**src/rtl/multiplicacion_pkg.sv**
```systemverilog
// Shared types and sizing helpers for the shift-add multiplier subsystem.
// Provides the FSM state encoding and the product-width rule used by every file.
package multiplicacion_pkg;

   localparam int DEFAULT_WIDTH = 8;

   typedef enum logic [1:0] {
      IDLE = 2'd0,
      CALC = 2'd1,
      DONE = 2'd2
   } state_t;

   function automatic int prod_w(input int w);
      return 2 * w;
   endfunction

endpackage

```
**src/rtl/multiplicacion_ruta_datos.sv**
```systemverilog
// Datapath of the shift-add multiplier: shifted multiplicand, multiplier, accumulator
// and iteration counter, driven by load/step strobes from the controlling FSM.
module multiplicacion_ruta_datos
   import multiplicacion_pkg::*;
#(
   parameter int WIDTH = DEFAULT_WIDTH,
   localparam int PW = prod_w(WIDTH),
   localparam int CW = $clog2(WIDTH + 1)
) (
   input  logic             clk,
   input  logic             rst_n,
   input  logic             load_i,
   input  logic             step_i,
   input  logic [WIDTH-1:0] multiplicando_i,
   input  logic [WIDTH-1:0] multiplicador_i,
   output logic [PW-1:0]    acc_next_o,
   output logic             last_o
);

   logic [PW-1:0]    a_q, a_d;
   logic [WIDTH-1:0] b_q, b_d;
   logic [PW-1:0]    acc_q, acc_d;
   logic [CW-1:0]    count_q, count_d;
   logic [PW-1:0]    acc_sum;

   // acc_sum is the accumulator after the current iteration; the FSM captures it
   // into the result register on the last iteration without waiting an extra cycle.
   assign acc_sum    = b_q[0] ? (acc_q + a_q) : acc_q;
   assign acc_next_o = acc_sum;
   assign last_o     = (count_q == CW'(WIDTH - 1));

   always_comb begin
      a_d     = a_q;
      b_d     = b_q;
      acc_d   = acc_q;
      count_d = count_q;
      if (load_i) begin
         a_d     = {{(PW - WIDTH){1'b0}}, multiplicando_i};
         b_d     = multiplicador_i;
         acc_d   = '0;
         count_d = '0;
      end else if (step_i) begin
         acc_d   = acc_sum;
         a_d     = a_q << 1;
         b_d     = b_q >> 1;
         count_d = count_q + CW'(1);
      end
   end

   always_ff @(posedge clk or negedge rst_n) begin
      if (!rst_n) begin
         a_q     <= '0;
         b_q     <= '0;
         acc_q   <= '0;
         count_q <= '0;
      end else begin
         a_q     <= a_d;
         b_q     <= b_d;
         acc_q   <= acc_d;
         count_q <= count_d;
      end
   end

endmodule

```
**src/rtl/subsistema_multiplicacion.sv**
```systemverilog
// Sequential unsigned multiplier feeding the display subsystem: start/ready handshake,
// fixed WIDTH-iteration calculation, one-cycle valid pulse and a held result bus.
module subsistema_multiplicacion
   import multiplicacion_pkg::*;
#(
   parameter int WIDTH = DEFAULT_WIDTH
) (
   input  logic                       clk,
   input  logic                       reset,
   input  logic                       start,
   input  logic [WIDTH-1:0]           multiplicando,
   input  logic [WIDTH-1:0]           multiplicador,
   output logic                       ready,
   output logic                       busy,
   output logic                       valid,
   output logic [prod_w(WIDTH)-1:0]   resultados
);

   localparam int PW = prod_w(WIDTH);

   state_t        state_q, state_d;
   logic [PW-1:0] resultados_q, resultados_d;
   logic          load;
   logic          step;
   logic          last;
   logic [PW-1:0] acc_next;

   multiplicacion_ruta_datos #(
      .WIDTH(WIDTH)
   ) u_ruta_datos (
      .clk            (clk),
      .rst_n          (reset),
      .load_i         (load),
      .step_i         (step),
      .multiplicando_i(multiplicando),
      .multiplicador_i(multiplicador),
      .acc_next_o     (acc_next),
      .last_o         (last)
   );

   // The result register only moves on the edge entering DONE, so the display
   // consumer always sees a stable product between operations.
   always_comb begin
      state_d      = state_q;
      resultados_d = resultados_q;
      load         = 1'b0;
      step         = 1'b0;
      case (state_q)
         IDLE: begin
            if (start) begin
               load    = 1'b1;
               state_d = CALC;
            end
         end
         CALC: begin
            step = 1'b1;
            if (last) begin
               resultados_d = acc_next;
               state_d      = DONE;
            end
         end
         DONE: begin
            state_d = IDLE;
         end
         default: begin
            state_d = IDLE;
         end
      endcase
   end

   always_ff @(posedge clk or negedge reset) begin
      if (!reset) begin
         state_q      <= IDLE;
         resultados_q <= '0;
      end else begin
         state_q      <= state_d;
         resultados_q <= resultados_d;
      end
   end

   assign ready      = (state_q == IDLE);
   assign busy       = (state_q == CALC);
   assign valid      = (state_q == DONE);
   assign resultados = resultados_q;

endmodule

```
**config.mk**
```make
export PLATFORM = asap7
export DESIGN_NAME = subsistema_multiplicacion
export DESIGN_NICKNAME = d
export VERILOG_FILES = /design/src/rtl/multiplicacion_pkg.sv /design/src/rtl/multiplicacion_ruta_datos.sv /design/src/rtl/subsistema_multiplicacion.sv
export SDC_FILE = /design/constraint.sdc
export NUM_CORES = 1
export LEC_CHECK = 0
export ABC_CLOCK_PERIOD_IN_PS = 555
export BUFFER_PORTS_ARGS = -buffer_cell BUFx2_ASAP7_75t_R
export CAP_MARGIN = 20
export CORE_MARGIN = 1.5
export CORE_UTILIZATION = 50
export CORNER = TC
export DETAILED_ROUTE_END_ITERATION = 8
export GPL_ROUTABILITY_DRIVEN = 0
export PLACE_DENSITY_LB_ADDON = 0.3
export SYNTH_ARGS = -nofsm -noshare
export SYNTH_HDL_FRONTEND = slang
export SYNTH_HIERARCHICAL = 1
export SYNTH_MINIMUM_KEEP_SIZE = 0
export SYNTH_SLANG_ARGS = --single-unit
```
**constraint.sdc**
```tcl
# times in ps, capacitances in fF
create_clock -name clk -period 555 [get_ports clk]
set_input_delay 55.5 -clock clk [delete_from_list [all_inputs] [get_ports clk]]
set_output_delay 55.5 -clock clk [all_outputs]
set_load 3 [all_outputs]
```
==> impl_metrics.csv, run 1 <==
group,metric,value,unit
layout,fin_util,55.8,%
sta,whs,8.84,ps
pwr,p_total,1.28,mW
worst_setup_path,cp.required,602,ps
sta,max_freq,2300,MHz
pwr,power_density,16600,nW/µm²
clock_tree,clkLatencyLatePin,63,ps
synth,ys_ff_latch,62,
global_routing,use_m2,18.5,%
pwr,p_leak,49.2,nW
placement,postPlaceCellArea,74.6,µm²
synth,async_reset_ff_share,100,%
pwr,irDropWorstVdd,0.00514,V
layout,fin_nets,616,
placement,dp_hpwl,983,µm
worst_setup_path,critPathLaunchType,"register",
die,die_h,14.9,µm
global_routing,grt_max_degree,48,
clock_tree,cts_root_buffer,"BUFx4",
hold_path,worstHoldPathType,"primary input to register",
placement,pre_cts_ws,128,ps
sta,rsz0062_at_grt,"no",
layout,syn_to_final_growth,9.13,%
synth,syn_inst,529,
sta,setup_viol,0,
die,core-area,137,µm²
synth,synth_cell_types,42,
synth,syn_avg_cell_area,0.133,µm²
global_routing,grt_usage,7.66,%
clock_tree,clock_sinks,62,
synth,yosys-top-cells-area,"DFFASRHQNx1 33%, OA211x2 6.8%, NAND2x1 5.9%, AND4x1 4.8%, AO21x1 4.5%",
clock_tree,cts-htree-levels,3,
clock_tree,clk_pin_slew_worst_paths,24,ps
global_routing,grt.m4_usage,2.16,%
layout,final_design_area_no_fill,76.7,µm²
route,wl_m3,660,µm
clock_tree,cts_resized,0,
route,vias_per_cell,7.37,
sta,worst_slack,121,ps
clock_tree,numCtsBuffers,9,
layout,drive_gt1_share,33.6,%
layout,multiInputGateArea,40.4,µm²
clock_tree,tritoncts,"done",
worst_setup_path,endpoint_kind,"register",
clock_tree,cts_setup_buffers,0,
die,rows,43,
route,num_vias,5064,
status,status,"finished clean",
clock_tree,hold_buffers,1,
synth,yosysWarnings,33,
sta,slew_headroom,49.6,%
route,routed_wl,1.40,mm
route,route.m4.wl,130,µm
route,ant_nets,0,
layout,layoutNonFillerInstCount,687,
synth,post-synth-top-count-cell,"DFFASRHQNx1",
worst_setup_path,critical_path_class,"register to register",
die,die_w,14.9,µm
worst_setup_path,crit_fanout,5,
global_routing,gr-total-overflow,0,
placement,portBuffers,37,
placement,dpl.cell_count,670,
route,wl_per_cell,2.03,µm
die,dieArea,221,µm²
clock_tree,clockBufferDepth,2,
global_routing,grtUsagem3,14.7,%
sta,finalSetupTns,0,ps
synth,synthTopCellsByCount,"62 x DFFASRHQNx1, 50 x INVx1, 47 x NAND2x1",
synth,ys.flop_type,"DFFASRHQNx1",
sta,min_period,434,ps
global_routing,grt-busiest-layer,"M2",
die,start_util,51.2,%
flow_run,maxCapViolations,0,
route,drc,0,
layout,regArea,23.5,µm²
sta,hold_violations,0,
layout,diodes,0,
global_routing,grt_pass1_wl,2.24,mm
global_routing,grt_pass1_vias,4541,
route,first_pass_iters,3,
worst_setup_path,arrival,481,ps
layout,fillers,744,
route,drtIter0Drc,129,
die,pin_count,38,
synth,seq_area_frac_synth,33.5,%
synth,netlist.area_leader.share,33.5,%
synth,synth_top_area_cell,"DFFASRHQNx1",
sta,maxSlewViolCount,0,
synth,netlist_area,70.3,µm²
sta,tightest_slew,161,ps
route,wl_m2,577,µm
sta,clock_skew,4.35,ps
sta,period_share,78.2,%
[cell families after synthesis]
logic type	after synthesis	synth area share [%]
flip-flops	62	33.5
adder cells (fa/ha/maj)	6	1.22
other	2	0.125
AND/OR/NAND/NOR	183	24.4
buffers and inverters	100	8.99
XOR/XNOR	33	7.57
AO/OA/AOI/OAI	143	24.2
[final cells by class]
class | instances | area share, %
inverter | 52 | 3.00
tie | 62 | 3.54
sequential | 62 | 30.7
tap | 86 | 3.27
clock buffer | 11 | 1.73
clock inverter | 5 | 0.875
multi-input combinational | 365 | 52.6
timing repair buffer | 44 | 4.30
[routing by layer]
layer,vias to the layer above,part of all wire (%)
M1,1918,-
M2,2838,41
M3,282,47
M4,26,9.3
M5,0,1.9
M6,0,0
M7,-,0
[sequential cells by signal (all words and copies together) (netlist names)]
register	flops
u_ruta_datos/a_q	16
u_ruta_datos/b_q	8
resultados	16
u_ruta_datos/count_q	4
state_q	2
u_ruta_datos/acc_q	16
[worst max-delay path, stage by stage (launching register included)]
cell	delay [ps]
DFFASRHQNx1	83
NOR2x1	24
FAx1	31
MAJx2	38
OA221x2	41
OR4x1	48
AO32x1	47
NAND3x1	24
OA211x2	31
AND4x1	31
AO21x1	17
[path summary, 6_finish.rpt]
path | start | end | slack (ps) | depth (start not counted)
setup / recovery | u_ruta_datos/a_q[0] | resultados[12] | 121 | 10
hold / removal | multiplicando[3] | u_ruta_datos/a_q[3] | 9 | 2
setup reg to reg | u_ruta_datos/a_q[0] | resultados[12] | 121 | 10
hold reg to reg | resultados[15] | resultados[15] | 69 | 2
max in group asynchronous | reset | resultados[0] | 430 | 3
min in group asynchronous | reset | u_ruta_datos/b_q[2] | 11 | 2
[cells in the final DEF (no fill, tap or decap), drive strengths merged, types with 6 or more instances in the layout]
cell	Yosys	layout
OR3	22	22
OR4	6	6
BUF	48	55
NOR2	15	15
INV	52	56
XOR2	16	16
TIEHI	2	62
DFFASRHQN	62	62
OA21	8	8
OAI21	10	10
NAND2	47	47
OR2	12	12
AND4	33	33
AND2	21	21
OA211	41	41
AO21	45	45
AND3	17	17
AOI21	9	9
XNOR2	17	17
[power by group]
group,switching (mW),internal [mW],total (mW),leakage (nW)
logic,0.405,0.437,0.842,36.3
clock network,0.0550,0.0489,0.104,2.24
registers,0.104,0.227,0.330,10.7
total,0.563,0.713,1.28,49.2
Power figures use the tool's default switching activity.
==> inputs of run 2 (changes only) <==
Settings changed: ABC_AREA set to 1, ABC_CLOCK_PERIOD_IN_PS 555 to 400.
Clock period 555 ps to 400 ps, I/O delays scaled along.
==> run 2 against run 1 <==
Clock skew decreased by 0.59 ps. Non-clock buffer count increased by 7. Register-to-register slack got worse by 75 ps. Via count decreased by 11%. Sequential share of layout area decreased by 0.21 points. Synthesized area decreased by 1.3%. Synthesized cell count decreased by 2.3%. Global-route usage decreased by 0.34 points. Die area decreased by 1.0%. First-iteration DRC count decreased by 39%. Maximum frequency increased by 23%. Power increased by 16%. Critical path type unchanged. Largest power group unchanged. Highest routed layer unchanged.
==> impl_metrics.csv, run 2 <==
group,metric,value,unit
worst_setup_path,critical_path_class,"register to register",
synth,ys_ff_latch,62,
synth,synth_top_area_cell,"DFFASRHQNx1",
placement,dp_hpwl,954,µm
route,route.m4.wl,70,µm
clock_tree,clock_sinks,62,
hold_path,worstHoldPathType,"primary input to async pin",
die,start_util,51.0,%
clock_tree,numCtsBuffers,9,
clock_tree,clockBufferDepth,2,
placement,postPlaceCellArea,75.0,µm²
die,pin_count,38,
worst_setup_path,critPathLaunchType,"register",
synth,syn_inst,517,
layout,final_design_area_no_fill,77.2,µm²
layout,layoutNonFillerInstCount,705,
route,ant_nets,0,
route,routed_wl,1.22,mm
route,wl_per_cell,1.74,µm
global_routing,grt_pass1_vias,4331,
sta,finalSetupTns,0,ps
sta,min_period,354,ps
clock_tree,hold_buffers,6,
sta,clock_skew,3.76,ps
worst_setup_path,cp.required,456,ps
global_routing,grt_max_degree,36,
sta,max_freq,2830,MHz
route,vias_per_cell,6.40,
global_routing,grt_pass1_wl,2.04,mm
layout,layout_common_cells,"83 x INVx1, 62 x DFFASRHQNx1, 62 x TIEHIx1, 54 x NOR2x1, 52 x OAI21x1",
clock_tree,cts_setup_buffers,0,
layout,drive_gt1_share,23.1,%
synth,yosys-top-cells-area,"DFFASRHQNx1 34%, OAI21x1 8.7%, NOR2x1 6.8%, NAND2x1 6.3%, INVx1 5.2%",
placement,portBuffers,37,
synth,synth_comb_area_leader,"compound AO/OA/AOI/OAI gates",
sta,tightest_slew,149,ps
placement,dpl.cell_count,683,
sta,hold_violations,0,
worst_setup_path,endpoint_kind,"register",
layout,syn_to_final_growth,11.3,%
clock_tree,cts_resized,0,
pwr,p_leak,50.0,nW
route,drtIter0Drc,79,
sta,maxSlewViolCount,0,
synth,yosysWarnings,33,
clock_tree,clkLatencyLatePin,62,ps
pwr,irDropWorstVdd,0.00724,V
die,die_w,14.8,µm
route,wl_m2,524,µm
die,dieArea,218,µm²
synth,async_reset_ff_share,100,%
flow_run,maxCapViolations,0,
clock_tree,cts_root_buffer,"BUFx4",
worst_setup_path,arrival,409,ps
synth,ys.flop_type,"DFFASRHQNx1",
placement,pre_cts_ws,47.6,ps
die,core-area,136,µm²
route,first_pass_iters,2,
synth,syn_avg_cell_area,0.134,µm²
route,wl_m3,598,µm
synth,post-synth-top-count-cell,"INVx1",
status,status,"finished clean",
route,drc,0,
synth,synth_compound_area_share,24.8,%
sta,slew_headroom,53.4,%
die,rows,43,
die,die_h,14.8,µm
sta,rsz0062_at_grt,"no",
synth,synthTopCellsByCount,"83 x INVx1, 62 x DFFASRHQNx1, 54 x NOR2x1",
synth,synth_cell_types,41,
sta,worst_slack,46.2,ps
synth,synth_xor_area_share,7.46,%
sta,period_share,88.4,%
layout,final_common_cell,"INVx1",
clock_tree,clk_pin_slew_worst_paths,20,ps
global_routing,gr-total-overflow,0,
sta,whs,10.8,ps
sta,setup_viol,0,
global_routing,grt_usage,7.31,%
pwr,power_density,19200,nW/µm²
synth,netlist_area,69.4,µm²
route,num_vias,4514,
synth,synth_fa_ha_area_share,0.483,%
synth,yosys.area_share.simple,23.2,%
clock_tree,tritoncts,"done",
layout,diodes,0,
layout,fin_nets,634,
synth,netlist.area_leader.share,33.9,%
clock_tree,cts-htree-levels,3,
synth,seq_area_frac_synth,33.9,%
worst_setup_path,crit_fanout,4,
==> run 2: changes by cell type in the layout (fill, tap and decap cells not counted), moves of 15 or more <==
| cell | change |
|---|---|
| AND2x2 | -16 |
| NAND3x1 | +16 |
| AND4x1 | -33 |
| OAI21x1 | +42 |
| INVx1 | +33 |
| AOI21x1 | +16 |
| OR3x1 | -15 |
| OA211x2 | -40 |
| NOR2x1 | +39 |
==> run 2: area by class of cell <==
type | instances | area, µm²
well taps | 86 | 2.51
repair buffers | 51 | 3.89
inverters | 88 | 3.95
tie cells | 62 | 2.71
clock inverters | 2 | 0.146
flip-flops and latches | 62 | 23.5
fillers | 731 | 58.8
clock buffers | 14 | 1.65
multi-input cells | 340 | 38.8
==> run 2: cells by family (layout without fill, tap and decap cells) <==
kind of cell | after synthesis | in the layout
AND/OR/NAND/NOR | 154 | 154
AO/OA/AOI/OAI | 152 | 152
buffers and inverters | 113 | 155
flip-flops | 62 | 62
XOR/XNOR | 32 | 32
adder cells (fa/ha/maj) | 2 | 2
other | 2 | 62
==> run 2: critical path, stage by stage, from the launching register on <==
cell	delay (ps)
DFFASRHQNx1	75
INVx1	33
FAx1	32
INVx1	20
NAND3x1	27
NOR2x1	17
OAI21x1	23
NOR2x1	25
OAI21x1	17
NAND2x1	12
OAI21x1	19
INVx1	13
NAND3x1	23
NAND2x2	11
==> run 2: final timing paths <==
| kind | from | end | slack (ps) | cells past startpoint |
|---|---|---|---|---|
| max in group asynchronous | reset | resultados[6] | 277 | 3 |
| worst max register to register | u_ruta_datos/acc_q[1] | resultados[14] | 46 | 13 |
| worst min-delay path | reset | u_ruta_datos/a_q[10] | 11 | 2 |
| worst max-delay path | u_ruta_datos/acc_q[1] | resultados[14] | 46 | 13 |
| min in group clk | multiplicando[0] | u_ruta_datos/a_q[0] | 13 | 3 |
| worst min register to register | u_ruta_datos/a_q[15] | u_ruta_datos/a_q[15] | 64 | 1 |
==> run 2: layer usage <==
metal  vias to the layer above  GRT usage [%]  part of all wire (%)
M1                        1781              -                     -
M2                        2536           17.3                    43
M3                         166           14.3                    49
M4                          31           1.97                   5.7
M5                           0           2.12                   2.5
M6                           0              0                     0
M7                           -              0                     0
==> run 2: through the flow <==
stage                     total power [mW]  util [%]
after floorplan                       1.27         -
after global placement                1.34      55.1
after detailed placement              1.35      55.1
after CTS                             1.49      56.7
after global routing                  1.55      56.7
final                                 1.49      56.7
==> run 2: where the power goes <==
part	internal (mW)	leakage (nW)	switching, mW
clock network	0.0762	2.22	0.0665
logic	0.397	37.7	0.570
registers	0.281	10.1	0.0945
==> inputs of run 3 (changes only) <==
Settings changed: ABC_AREA 1 to 0.
==> run 3 against run 2 <==
Clock power is 9.8% higher. Clock skew increased by 1.9 ps. Cell area grew 3.9%. Cell count up 3.4%. Flip-flop and latch count did not move. Die area grew 1.0%. Sequential power rose by 11%. Power grew 25%. Highest routed layer unchanged. Routed wire length rose by 17%. Clock-buffer cell count is 1 lower. Worst setup slack lost 37 ps.
==> impl_metrics.csv, run 3 (synthesis gave the netlist of run 1 again) <==
group,metric,value,unit
worst_setup_path,cpLargestDelayFamily,"compound AO/OA/AOI/OAI gates",
layout,syn_to_final_growth,14.1,%
route,drtIter0Drc,81,
clock_tree,cts-htree-levels,3,
die,start_util,51.2,%
die,dieArea,221,µm²
clock_tree,clock_sinks,62,
pwr,irDropWorstVdd,0.00744,V
worst_setup_path,crit_slowest_cell,"DFFASRHQNx1",
route,drc,0,
hold_path,worstHoldPathType,"primary input to register",
layout,fin_nets,658,
layout,drive_gt1_share,38.1,%
sta,period_share,97.6,%
global_routing,grt_pass1_vias,4799,
sta,whs,7.74,ps
global_routing,grt_pass1_wl,2.28,mm
sta,clock_skew,5.68,ps
worst_setup_path,cp_cell_sequence,"OA222x2, OR3x1, OR5x1, AO31x2, OA211x2, AOI211x1, AND4x1, AO21x1",
global_routing,grt_usage,7.86,%
layout,fin_util,58.4,%
sta,slew_headroom,37.0,%
sta,setup_viol,0,
die,die_w,14.9,µm
worst_setup_path,critical_path_class,"register to register",
die,pin_count,38,
worst_setup_path,cp_num_buf_inv,0,
die,die_h,14.9,µm
die,core-area,137,µm²
sta,min_period,391,ps
route,routed_wl,1.43,mm
worst_setup_path,crit_fanout,6,
clock_tree,cts_root_buffer,"BUFx4",
global_routing,gr-total-overflow,0,
sta,hold_violations,0,
worst_setup_path,endpoint_kind,"register",
route,num_vias,5266,
layout,diodes,0,
layout,layout_common_cells,"62 x DFFASRHQNx1, 62 x TIEHIx1, 53 x BUFx2, 49 x INVx1, 47 x NAND2x1",
route,vias_per_cell,7.22,
sta,rsz0062_at_grt,"yes",
clock_tree,tritoncts,"done",
sta,maxSlewViolCount,0,
worst_setup_path,arrival,436,ps
route,ant_nets,0,
pwr,p_leak,53.9,nW
status,status,"finished clean",
sta,tightest_slew,202,ps
pwr,p_total,1.86,mW
placement,portBuffers,37,
die,rows,43,
pwr,power_density,23100,nW/µm²
clock_tree,numCtsBuffers,9,
flow_run,maxCapViolations,0,
worst_setup_path,critPathLaunchType,"register",
worst_setup_path,cp.required,445,ps
global_routing,grt_max_degree,63,
clock_tree,clkLatencyLatePin,65,ps
placement,dp_hpwl,1.03,mm
sta,finalSetupTns,0,ps
worst_setup_path,cpPeakStageDelay,81,ps
sta,max_freq,2560,MHz
clock_tree,clk_pin_slew_worst_paths,22,ps
clock_tree,clockBufferDepth,2,
route,wl_per_cell,1.96,µm
route,first_pass_iters,4,
==> run 3: cell type report <==
cell class / count / area, µm²
inverter: 52 / 2.32
clock buffer: 13 / 1.74
tie: 62 / 2.71
timing repair buffer: 86 / 6.81
sequential: 62 / 23.5
clock inverter: 3 / 0.248
fill: 720 / 57.1
multi-input combinational: 365 / 40.4
tap: 86 / 2.51
==> run 3: worst reg2reg max path, stage delays in order (launching register included) <==
cell	delay, ps
DFFASRHQNx1	81
OA222x2	49
OR3x1	36
OR5x1	63
AO31x2	34
OA211x2	39
AOI211x1	20
AND4x1	34
AO21x1	17
==> run 3: layer usage <==
layer / vias up / track usage, % / wire length, µm
M6: 0 / 0 / 0
M2: 2924 / 18.9 / 573
M4: 21 / 2.05 / 140
M3: 321 / 15.3 / 692
M5: 0 / 2.04 / 22
M1: 2000 / - / -
M7: - / 0 / 0
==> run 3: power by group <==
group	leakage (nW)	internal [mW]	switching (mW)
Clock	2.58	0.0852	0.0715
Combinational	40.7	0.660	0.623
Sequential	10.7	0.315	0.101
==> run 3: what timing repair did <==
item,CTS,global route
setup endpoints to repair,0,3
setup buffers,0,1
resized for setup,0,1
endpoints found under the hold margin,16,0
hold buffers,16,0
==> run 3: path summary, 6_finish.rpt <==
| check | startpoint | end | slack [ps] | cells after the start |
|---|---|---|---|---|
| setup / recovery | u_ruta_datos/a_q[2] | resultados[11] | 9 | 8 |
| hold / removal | start | state_q[0] | 8 | 2 |
| setup reg to reg | u_ruta_datos/a_q[2] | resultados[11] | 9 | 8 |
| hold reg to reg | resultados[7] | resultados[7] | 70 | 2 |
| max in group asynchronous | reset | u_ruta_datos/acc_q[6] | 332 | 2 |
| min in group asynchronous | reset | u_ruta_datos/b_q[1] | 19 | 2 |
==> run 3: through the flow <==
stage	cell area, µm²	setup WS (ps)	std cells
3_5_place_dp	76.9	7.65	696
6_report	80.2	9.43	729
2_1_floorplan	72.9	-3.23	589
4_1_cts	80.1	3.35	728
3_3_place_gp	76.9	11.8	696
5_1_grt	80.2	-0.0760	729
